[src/rtl/piso_tx_ctrl.sv]
// Serial-transmit controller: accepts parallel words over valid/ready and shifts them out
// MSB-first on each sclk_en tick, framed with sof/eof and separated by a programmable idle gap.
module piso_tx_ctrl #(
  parameter int unsigned N        = 8,
  parameter int unsigned GAP      = 1,
  parameter logic        IDLE_LVL = 1'b0
) (
  input  logic         clk,
  input  logic         rst,
  input  logic [N-1:0] in_data,
  input  logic         in_valid,
  output logic         in_ready,
  input  logic         sclk_en,
  output logic         sdo,
  output logic         sdo_valid,
  output logic         sof,
  output logic         eof,
  output logic         busy
);

  localparam int unsigned CW       = $clog2(N);
  localparam int unsigned GW       = ($clog2(GAP + 1) > 1) ? $clog2(GAP + 1) : 1;
  localparam int unsigned GAP_LOAD = (GAP > 0) ? GAP - 1 : 0;
  localparam logic [CW-1:0] LAST_BIT = CW'(N - 1);
  localparam logic [GW-1:0] GAP_INIT = GW'(GAP_LOAD);

  typedef enum logic [1:0] {
    S_IDLE  = 2'd0,
    S_SHIFT = 2'd1,
    S_GAP   = 2'd2
  } state_e;

  state_e        state_q, state_d;
  logic [N-1:0]  shreg_q, shreg_d;
  logic [CW-1:0] bitcnt_q, bitcnt_d;
  logic [GW-1:0] gapcnt_q, gapcnt_d;
  // Holds in_ready low until the first edge after reset release.
  logic          init_q, init_d;

  always_ff @(posedge clk or negedge rst) begin
    if (!rst) begin
      state_q  <= S_IDLE;
      shreg_q  <= '0;
      bitcnt_q <= '0;
      gapcnt_q <= '0;
      init_q   <= 1'b0;
    end else begin
      state_q  <= state_d;
      shreg_q  <= shreg_d;
      bitcnt_q <= bitcnt_d;
      gapcnt_q <= gapcnt_d;
      init_q   <= init_d;
    end
  end

  // Outputs decode only flopped state, except the GAP==0 word-boundary ready which follows sclk_en.
  always_comb begin
    state_d   = state_q;
    shreg_d   = shreg_q;
    bitcnt_d  = bitcnt_q;
    gapcnt_d  = gapcnt_q;
    init_d    = 1'b1;
    in_ready  = 1'b0;
    sdo       = IDLE_LVL;
    sdo_valid = 1'b0;
    sof       = 1'b0;
    eof       = 1'b0;
    busy      = (state_q != S_IDLE);

    case (state_q)
      S_IDLE: begin
        in_ready = init_q;
        if (in_valid && init_q) begin
          shreg_d  = in_data;
          bitcnt_d = LAST_BIT;
          state_d  = S_SHIFT;
        end
      end

      S_SHIFT: begin
        sdo       = shreg_q[N-1];
        sdo_valid = 1'b1;
        sof       = (bitcnt_q == LAST_BIT);
        eof       = (bitcnt_q == '0);
        if ((GAP == 0) && (bitcnt_q == '0)) begin
          in_ready = sclk_en;
        end
        if (sclk_en) begin
          if (bitcnt_q != '0) begin
            shreg_d  = {shreg_q[N-2:0], 1'b0};
            bitcnt_d = bitcnt_q - CW'(1);
          end else if (GAP > 0) begin
            gapcnt_d = GAP_INIT;
            state_d  = S_GAP;
          end else if (in_valid) begin
            // Back-to-back streaming: next word replaces the finished one with no bubble.
            shreg_d  = in_data;
            bitcnt_d = LAST_BIT;
          end else begin
            state_d = S_IDLE;
          end
        end
      end

      S_GAP: begin
        if (sclk_en) begin
          if (gapcnt_q == '0) begin
            state_d = S_IDLE;
          end else begin
            gapcnt_d = gapcnt_q - GW'(1);
          end
        end
      end

      default: begin
        state_d = S_IDLE;
      end
    endcase
  end

endmodule

[config.mk]
export PLATFORM = asap7
export DESIGN_NAME = piso_tx_ctrl
export DESIGN_NICKNAME = d
export VERILOG_FILES = /design/src/rtl/piso_tx_ctrl.sv
export SDC_FILE = /design/constraint.sdc
export NUM_CORES = 1
export LEC_CHECK = 0
export ABC_AREA = 1
export BUFFER_PORTS_ARGS = -buffer_cell BUFx2_ASAP7_75t_R
export CORE_UTILIZATION = 55
export CORNER = WC
export CTS_CLUSTER_SIZE = 8
export DETAILED_ROUTE_END_ITERATION = 12
export PLACE_DENSITY = 0.79
export REMOVE_ABC_BUFFERS = 1
export SLEW_MARGIN = 40
export SYNTH_ARGS = -nofsm -noshare
export SYNTH_HDL_FRONTEND = slang
export SYNTH_SLANG_ARGS = --single-unit
export TNS_END_PERCENT = 10
[constraint.sdc]
# times in ps, capacitances in fF
create_clock -name clk -period 390 [get_ports clk]
set_input_delay 0 -clock clk [delete_from_list [all_inputs] [get_ports clk]]
set_output_delay 0 -clock clk [all_outputs]
set_load 1 [all_outputs]
[asap7_excerpts/config.mk]
# Some lines of asap7/config.mk
# A value set with ?= is a default, which the design's own settings replace.
export DONT_USE_CELLS          = *x1p*_ASAP7* *xp*_ASAP7*
export DONT_USE_CELLS          += SDF* ICG*
export PLACE_DENSITY ?= 0.60
export MIN_ROUTING_LAYER       ?= M2
export MIN_CLK_ROUTING_LAYER   ?= M4
export MAX_ROUTING_LAYER       ?= M7
[asap7_excerpts/tech.lef]
# Some lines of asap7/lef/asap7_tech_1x_201209.lef
LAYER M2
  TYPE ROUTING ;
  DIRECTION HORIZONTAL ;
  WIDTH 0.018 ;
  PITCH 0.045 0.036 ;
END M2
LAYER M3
  TYPE ROUTING ;
  DIRECTION VERTICAL ;
  PITCH 0.036 ;
  WIDTH 0.018 ;
END M3
LAYER M4
  TYPE ROUTING ;
  DIRECTION HORIZONTAL ;
  PITCH 0.048 ;
  WIDTH 0.024 ;
END M4
LAYER M5
  TYPE ROUTING ;
  DIRECTION VERTICAL ;
  PITCH 0.048 ;
  WIDTH 0.024 ;
END M5
LAYER M6
  TYPE ROUTING ;
  DIRECTION HORIZONTAL ;
  PITCH 0.064 ;
  WIDTH 0.032 ;
END M6
LAYER M7
  TYPE ROUTING ;
  DIRECTION VERTICAL ;
  PITCH 0.064 ;
  WIDTH 0.032 ;
  TYPE ROUTING ;
  DIRECTION VERTICAL ;
END M7
# Some lines of asap7/lef/asap7sc7p5t_28_R_1x_220121a.lef
SITE asap7sc7p5t
  CLASS CORE ;
  SIZE 0.054 BY 0.270 ;
END asap7sc7p5t
[asap7_excerpts/setRC.tcl]
# Some lines of asap7/setRC.tcl
# kohm/um and fF/um, for estimates until the routed wires are extracted.
set_layer_rc -layer M2 -resistance 4.62311E-02 -capacitance 1.84542E-01
set_layer_rc -layer M3 -resistance 3.63251E-02 -capacitance 1.53955E-01
set_layer_rc -layer M4 -resistance 2.03083E-02 -capacitance 1.89434E-01
set_layer_rc -layer M5 -resistance 1.93005E-02 -capacitance 1.71593E-01
set_layer_rc -layer M6 -resistance 1.18619E-02 -capacitance 1.76146E-01
set_layer_rc -layer M7 -resistance 1.25311E-02 -capacitance 1.47030E-01
set_wire_rc -signal -resistance 3.23151E-02 -capacitance 1.73323E-01
set_wire_rc -clock -resistance 5.13971E-02 -capacitance 1.44549E-01
[asap7_excerpts/cells.lib]
/* Parts of the Liberty data used for synthesis and timing (excerpt, values as in the source). It
   holds, for a selection of cell families, the type with the most instances after synthesis. Some
   cells of the worst setup path after synthesis are included. Some of that path's arcs have their
   delay table, in full. Further tables are examples, with their first few index points only. Units
   and nominal conditions, the same in each file, are given once. Other cells, attributes and tables
   are omitted. */
/* asap7/lib/NLDM/asap7sc7p5t_INVBUF_RVT_SS_nldm_220122.lib.gz */
library (asap7sc7p5t_INVBUF_RVT_SS_nldm_211120) {
  delay_model : table_lookup;
  capacitive_load_unit (1,ff);
  leakage_power_unit : "1pW";
  time_unit : "1ps";
  voltage_unit : "1V";
  nom_temperature : 100;
  nom_voltage : 0.63;
  operating_conditions (PVT_0P63V_100C) {
    process : 1;
    temperature : 100;
    voltage : 0.63;
  }
  cell (INVx1_ASAP7_75t_R) {
    area : 0.04374;
    leakage_power () {
      value : 707.158;
    }
    pin (Y) {
      direction : output;
      function : "!A";
    }
    pin (A) {
      direction : input;
      capacitance : 0.578766;
      rise_capacitance : 0.578766;
      fall_capacitance : 0.578112;
    }
  }
}
/* asap7/lib/NLDM/asap7sc7p5t_OA_RVT_SS_nldm_211120.lib.gz */
library (asap7sc7p5t_OA_RVT_SS_nldm_211120) {
  lu_table_template (delay_template_7x7_x1) {
    variable_1 : input_net_transition;
    variable_2 : total_output_net_capacitance;
  }
  cell (OAI21x1_ASAP7_75t_R) {
    area : 0.11664;
    leakage_power () {
      value : 1909.21;
    }
    pin (Y) {
      direction : output;
      function : "(!A1 * !A2) + (!B)";
      timing () {
        related_pin : "A1";
        timing_sense : negative_unate;
        timing_type : combinational;
        cell_rise (delay_template_7x7_x1) {
          index_1 ("5, 10, 20, 40, 80, 160, 320");
          index_2 ("0.72, 1.44, 2.88, 5.76, 11.52, 23.04, 46.08");
          values ( \
            "15.1121, 19.7883, 28.9971, 47.2945, 83.7666, 156.639, 302.286", \
            "16.5229, 21.1769, 30.4519, 48.7132, 85.1922, 158.079, 303.734", \
            "19.5484, 24.2141, 33.5061, 51.8059, 88.3018, 161.168, 306.681", \
            "24.8917, 30.4295, 39.6214, 58.0573, 94.6198, 167.424, 312.977", \
            "31.8561, 39.0261, 51.4414, 71.398, 107.616, 180.421, 324.972", \
            "40.9658, 50.5657, 66.8712, 93.0214, 134.208, 206.731, 351.596", \
            "53.2179, 65.57, 86.8311, 121.583, 175.307, 259.489, 403.246" \
          );
        }
      }
    }
    pin (A1) {
      direction : input;
      capacitance : 1.02824;
      rise_capacitance : 1.02824;
      fall_capacitance : 1.01848;
    }
    pin (A2) {
      direction : input;
      capacitance : 0.874367;
      rise_capacitance : 0.874367;
      fall_capacitance : 0.872499;
    }
    pin (B) {
      direction : input;
      capacitance : 1.16756;
      rise_capacitance : 1.16664;
      fall_capacitance : 1.16756;
    }
  }
}
/* asap7/lib/NLDM/asap7sc7p5t_SEQ_RVT_SS_nldm_220123.lib */
library (asap7sc7p5t_SEQ_RVT_SS_nldm_220123) {
  power_lut_template (passive_power_template_7x1) {
    variable_1 : input_transition_time;
  }
  cell (DFFASRHQNx1_ASAP7_75t_R) {
    area : 0.37908;
    leakage_power () {
      value : 4004.39;
    }
    pin (QN) {
      direction : output;
      function : "IQN";
    }
    pin (CLK) {
      direction : input;
      capacitance : 0.433982;
      rise_capacitance : 0.433982;
      fall_capacitance : 0.433396;
      internal_power () {
        when : "(!D * !RESETN * !SETN * !QN)";
        rise_power (passive_power_template_7x1) {
          index_1 ("5, 10, 20");
          values ( \
            "0.212268, 0.210696, 0.208206" \
          );
        }
      }
    }
    pin (D) {
      direction : input;
      capacitance : 0.527811;
      rise_capacitance : 0.527811;
      fall_capacitance : 0.521693;
    }
    pin (RESETN) {
      direction : input;
      capacitance : 0.704025;
      rise_capacitance : 0.704025;
      fall_capacitance : 0.701066;
    }
    pin (SETN) {
      direction : input;
      capacitance : 1.02641;
      rise_capacitance : 1.02641;
      fall_capacitance : 1.0259;
    }
    ff (IQN,IQNN) {
      clear : "!SETN";
      clocked_on : "CLK";
      next_state : "!D";
      preset : "!RESETN";
    }
  }
}
/* asap7/lib/NLDM/asap7sc7p5t_SIMPLE_RVT_SS_nldm_211120.lib.gz */
library (asap7sc7p5t_SIMPLE_RVT_SS_nldm_211120) {
  lu_table_template (delay_template_7x7_x1) {
    variable_1 : input_net_transition;
    variable_2 : total_output_net_capacitance;
  }
  cell (NAND3x2_ASAP7_75t_R) {
    area : 0.2916;
    pin (Y) {
      direction : output;
      function : "(!A) + (!B) + (!C)";
      timing () {
        related_pin : "A";
        timing_sense : negative_unate;
        timing_type : combinational;
        cell_fall (delay_template_7x7_x1) {
          index_1 ("5, 10, 20, 40, 80, 160, 320");
          index_2 ("1.44, 2.88, 5.76, 11.52, 23.04, 46.08, 92.16");
          values ( \
            "10.2421, 13.4437, 19.739, 32.2048, 57.0504, 106.688, 205.873", \
            "11.7484, 14.9877, 21.2603, 33.6928, 58.5138, 108.124, 207.317", \
            "14.5911, 18.0625, 24.3442, 36.9422, 61.8602, 111.451, 210.616", \
            "18.2914, 22.975, 30.6452, 43.334, 67.9138, 117.59, 216.497", \
            "22.741, 29.2167, 39.5585, 55.4286, 80.7169, 130.438, 229.173", \
            "27.5064, 36.392, 50.5753, 72.0093, 105.287, 157.053, 255.887", \
            "31.5966, 43.686, 62.4663, 92.7436, 137.09, 204.987, 308.416" \
          );
        }
      }
    }
    pin (A) {
      direction : input;
      capacitance : 2.46724;
      rise_capacitance : 2.46419;
      fall_capacitance : 2.46724;
    }
    pin (B) {
      direction : input;
      capacitance : 2.40927;
      rise_capacitance : 2.40927;
      fall_capacitance : 2.32231;
    }
    pin (C) {
      direction : input;
      capacitance : 2.20627;
      rise_capacitance : 2.20627;
      fall_capacitance : 2.10353;
    }
  }
}
# Word-level counts from Yosys, hierarchy flattened
# Cells that the tools add are included.
# word_totals
register_bits,15
latch_bits,0
mem_bits_rw,0
rom_bits,0
in_bits,12
output_inout_bits,6
wordCells,50
mem_count,0
# op_classes
n_addsub,2
mul,0
div,0
magnitude_cmp,0
eq_ne,9
shifts,0
mux,24
bitwise,0
reduce_logical,10
# op_table
operator,count
$mux 8,3
$pmux 8 s2,1
$ne 2x2->1 const B,6
$mux 2,5
$mux 1,9
$mux 3,3
$reduce_and 4->1,2
$pmux 2 s3,1
$pmux 3 s2,1
$reduce_bool 2->1,3
$reduce_and 5->1,1
$eq 3x3->1 const B,1
$logic_not 3->1,1
$reduce_bool 3->1,1
$sub 3x1->3 const B,1
$eq 2x1->1 const B,1
$eq 2x2->1 const B,1
$logic_not 2->1,1
$pmux 1 s2,1
$logic_and 1x1->1,1
$sub 1x1->1 const B,1

# Depth between registers and ports, before layout
# depth
word_depth,4
depth_mapped,8

# Least setup slack after synthesis
# OpenSTA, ideal clock, no wires.
# synth_path
kind,flip-flop to flip-flop
startpoint,register state_q[1]
endpoint,register bitcnt_q[1]
setup_time_ps,39.4
arrival_time_ps,316.5
path_slack_ps,34.1
path_stages_with_launch,7
path_buffers,1
path_cell_list,DFFASRHQNx1 BUFx12f INVx5 NOR2x2 AOI22x1 NAND3x2 OAI21x1
# synth_via
elab_chain_len,3
elab_cells_between_ends,8
classes_between,eq/ne (4); mux (1); reduce/logical (3)
# synth_rtl
element,line_no,text
from (decl),33,"state_e state_q, state_d;"
from (signal assigned),48,state_q <= state_d;
$eq 2x1->1 / $logic_not 2->1 (equally long branches),70,case (state_q)
$ne 2x2->1 (no source line) / $reduce_bool 2->1 (equally long branches),n/a,
$reduce_and 4->1 (no source line),n/a,
to (signal assigned),50,bitcnt_q <= bitcnt_d;
to (decl),35,"logic [CW-1:0] bitcnt_q, bitcnt_d;"
# Several ways; a longest one is shown, not always the timed one.
# A chain may end at the register's enable or synchronous reset.

# Worst setup path after layout
# layout_path
startpoint,register state_q[1]
endpoint,output port sof
# layout_via
elab_chain_len,2
# layout_rtl
element,line_no,text
$eq 2x1->1,70,
$mux 1,70,
to (decl),16,"output logic sof,"
# Every way passes these cells.

# The excerpt's cells in the synthesized netlist
# synth_cells_by_type
lib_cell,count,area_um2
OAI21x1,21,2.449
INVx1,17,0.744
DFFASRHQNx1,14,5.307
NAND3x2,2,0.583
types not in the excerpt (14),42,4.330
all cells,96,13.414

# Cell delays on the worst setup path before layout
# OpenSTA, ideal clock, no wires.
# synth_path_start
kind,flip-flop to flip-flop
launch_clk_at_ps,0.0
# synth_path_arcs
lib_cell,pins,edges,input_transition_ps,fanout,output_load_fF,cell_delay_ps
DFFASRHQNx1,CLK -> QN,rise -> fall,0.0,1,2.17,95.1
BUFx12f,A -> Y,fall -> fall,52.6,8,9.15,41.2
INVx5,A -> Y,fall -> rise,17.2,2,2.47,12.0
NOR2x2,B -> Y,rise -> fall,12.7,10,11.24,37.3
AOI22x1,A1 -> Y,fall -> rise,74.8,3,3.49,56.6
NAND3x2,A -> Y,rise -> fall,75.7,9,9.02,47.4
OAI21x1,A1 -> Y,fall -> rise,61.6,1,0.53,26.9
# synth_capture
arrival_time_ps,316.5
required_time_ps,350.6
path_slack_ps,34.1

==> flow_summary.rst <==
.. list-table::
   :header-rows: 1

   * - Metric
     - Value
   * - Maximum clock skew at final layout
     - around 4.2 ps
   * - Clock sink count
     - 14
   * - Placeable Area
     - about 22 um2
   * - Maximum number of pins on one net before global-route repair
     - 17
   * - Number of nets in the finished design
     - 155
   * - CTS H-tree depth
     - 1
   * - CP Data Required Time
     - between 300 and 400 ps
   * - Element type at the critical path start
     - flip-flop
   * - Total wire length after detailed routing
     - 234 um
   * - Die boundary height
     - just under 7 um
   * - Instance area after placement
     - 15.7 um2
   * - Setup repair after global routing missed its margin
     - no
   * - Post-route fraction of the period consumed by the critical path
     - between 90 and 100%
   * - Placed Cells incl. Taps
     - 160
   * - Clock Latency Late Sink
     - 61 ps
   * - DP Wirelength
     - approximately 180 um
   * - Number of pins exceeding their max-slew limit in the final report
     - 0
   * - Placement Rows
     - 17
   * - Residual DRC count
     - 0
   * - Pwr dens
     - 12700 mW/mm2
   * - Cell variety after synth
     - 18
   * - Vias per cell
     - about 5.6
   * - CTS root buf
     - BUFx2_ASAP7_75t_R
   * - Start point of the critical path
     - state_q[1]$_DFFE_PN0P_
   * - FF-to-FF Start
     - state_q[1]$_DFFE_PN0P_
   * - Cell area after layout
     - between 15 and 20 um2
   * - Residual overflow from global routing
     - 0
   * - Number of buffers added for setup after CTS
     - 0
   * - Static leakage
     - ~140 nW
   * - Count of maximum capacitance violations
     - 0
   * - Area growth, synth to finish
     - 25.3%
   * - Horiz. Die Dim
     - between 6 and 7 um
   * - Start-to-end type of the worst setup path
     - flip-flop to output pin
   * - First DRT Iteration DRCs
     - 26
   * - Vias post-DR
     - 980
   * - Share of post-route cells with drive strength above 1
     - between 20% and 30%
   * - Inserted Diodes
     - 0
   * - GR Util All Layers
     - under 10%
   * - 1st-pass router iterations
     - 2
   * - Number of register bits inferred by synthesis
     - 14
   * - Starting utilization of the core area
     - 60.1%
   * - Gate Count Post-Synth
     - 96
   * - Max FO, Critical Path
     - 5
   * - Reg2Reg Capture Point
     - shreg_q[2]$_DFFE_PN0P_
   * - I/O pins
     - 18
   * - Final core occ
     - roughly three quarters
   * - FF-to-FF setup slack
     - 19 ps
   * - Buffer levels on the longest clock path
     - 2
   * - CTS tree
     - built
   * - Worst min path class
     - input port to flip-flop
   * - Hold WS
     - around 4.5 ps
   * - Wire length of the first global-routing pass
     - ~410 um
   * - Data arrival time of the critical path
     - around 370 ps
   * - Critical Path Sink Type
     - output pin
   * - Synthesized cell area
     - roughly 13 um2
   * - Tmin final
     - approximately 370 ps
   * - Worst IR Drop VDD
     - 5970 uV
   * - Final Hold Vio Count
     - 0
   * - Slew margin rel.
     - roughly 69%
   * - Drt wl/cell
     - ~1.3 um
   * - Total power
     - roughly 0.21 mW
   * - Floorplan die area
     - approximately 48 um2
   * - Setup violators final
     - 0
   * - Final weighted congestion in routability-driven placement
     - 0.497
   * - Source of the worst hold timing path
     - sclk_en
   * - Worst Reg2Reg Path Length in Cells
     - 6
   * - Filler-free cell count of the finished design
     - between 150 and 200
   * - Max Clk Rate
     - about 2700 MHz
   * - Total of warnings raised by yosys
     - 1
   * - Mean area per synthesized cell
     - ~0.14 um2
   * - Detail Route Antenna Nets
     - 0
   * - Number of global-route vias before repair
     - 960
   * - Number of I/O port buffers
     - 17
   * - Outcome
     - finished clean
   * - Number of buffers inserted during clock tree synthesis
     - 3
   * - Seq/Total Area, Yosys
     - 39.6%
   * - Transition time at the pin with the least slew margin
     - ~98 ps
   * - Clock-pin slew on the worst setup and hold paths
     - approximately 36 ps
   * - Endpoint of the worst setup timing path
     - sof
placed cells by master, fill, tap and decap left out, drive strengths merged:
master and n:
AND2 2, AND3 6, AO21 9, AOI22 1, BUF 35, DFFASRHQN 14, INV 19, NAND2 7
NAND3 4, NOR2 8, OAI21 21, TIEHI 15
final cells by class:
cell class / count / area (um2)
Clock buffer: 3 / 0.219
Fill cell: 114 / 5.50
Inverter: 19 / 0.919
Multi-Input combinational cell: 58 / 6.36
Sequential cell: 14 / 5.31
Tap cell: 34 / 0.991
Tie cell: 15 / 0.656
Timing Repair Buffer: 32 / 2.36
how the worst min path moves through the flow:
stage	cells after the start	slack [ps]	endpoint
5_1_grt	4	7	state_q[1]$_DFFE_PN0P_
4_1_cts	4	6	state_q[1]$_DFFE_PN0P_
2_1_floorplan	0	-28	bitcnt_q[0]$_DFFE_PN0P_
3_3_place_gp	1	17	init_q$_DFF_PN0_
3_5_place_dp	1	17	shreg_q[0]$_DFFE_PN0P_
6_report	4	4	state_q[1]$_DFFE_PN0P_
registers in the layout, indices dropped and copies added, names as in the netlist:
signal    cells
shreg_q       8
bitcnt_q      3
state_q       2
init_q        1
cell families after synthesis:
kind of cell           share of synthesized area [%]
DFF                                             39.6
buffers and inverters                           12.7
and+or+nand+nor                                 22.2
AOI/OAI and AO/OA                               25.2
other                                          0.326
critical path: stages (launching register included):
cell and delay (ps):
DFFASRHQNx1_ASAP7_75t_R 121, BUFx2_ASAP7_75t_R 65, AND3x1_ASAP7_75t_R 54, AND3x1_ASAP7_75t_R 41, BUFx2_ASAP7_75t_R 28
stage by stage:
step                worst slack (ps)  TNS [ps]
finish                          17.9         0
global route                    5.04         0
CTS                             14.3         0
detailed placement              17.3         0
global placement                23.8         0
floorplan                      -14.2      -150
layer usage:
| layer | part of all wire (%) | vias up | routed length, um | global-route usage, % |
|---|---|---|---|---|
| M1 | - | 379 | - | - |
| M2 | 32 | 530 | 75 | 13.7 |
| M3 | 48 | 57 | 113 | 13.1 |
| M4 | 13 | 14 | 31 | 2.46 |
| M5 | 6.0 | 0 | 14 | 3.38 |
| M6 | 0 | 0 | 0 | 0 |
| M7 | 0 | - | 0 | 0 |
power by group:
part / leakage, nW / internal (mW) / switching, mW
Clock: 2.83 / 0.00619 / 0.00999
Combinational: 109 / 0.0527 / 0.0788
Sequential: 33.4 / 0.0549 / 0.0105
Total: 145 / 0.114 / 0.0993
what timing repair did:
action	CTS	global route
endpoints found under the setup margin	0	1
hold buffers	12	0
endpoints found under the hold margin	22	0
gates resized for setup	0	1
synthesized netlist by cell type, drive strengths merged:
master / n / area, um2
BUF: 4 / 0.787
INV: 19 / 0.919
OAI21: 21 / 2.45
NOR2: 8 / 0.758
NAND2: 7 / 0.612
AND3: 6 / 0.525
NAND3: 4 / 0.904
AOI22: 1 / 0.146
DFFASRHQN: 14 / 5.31
AO21: 9 / 0.787
AND2: 2 / 0.175
TIEHI: 1 / 0.0437
No activity file was read; power rests on OpenSTA's default activity.
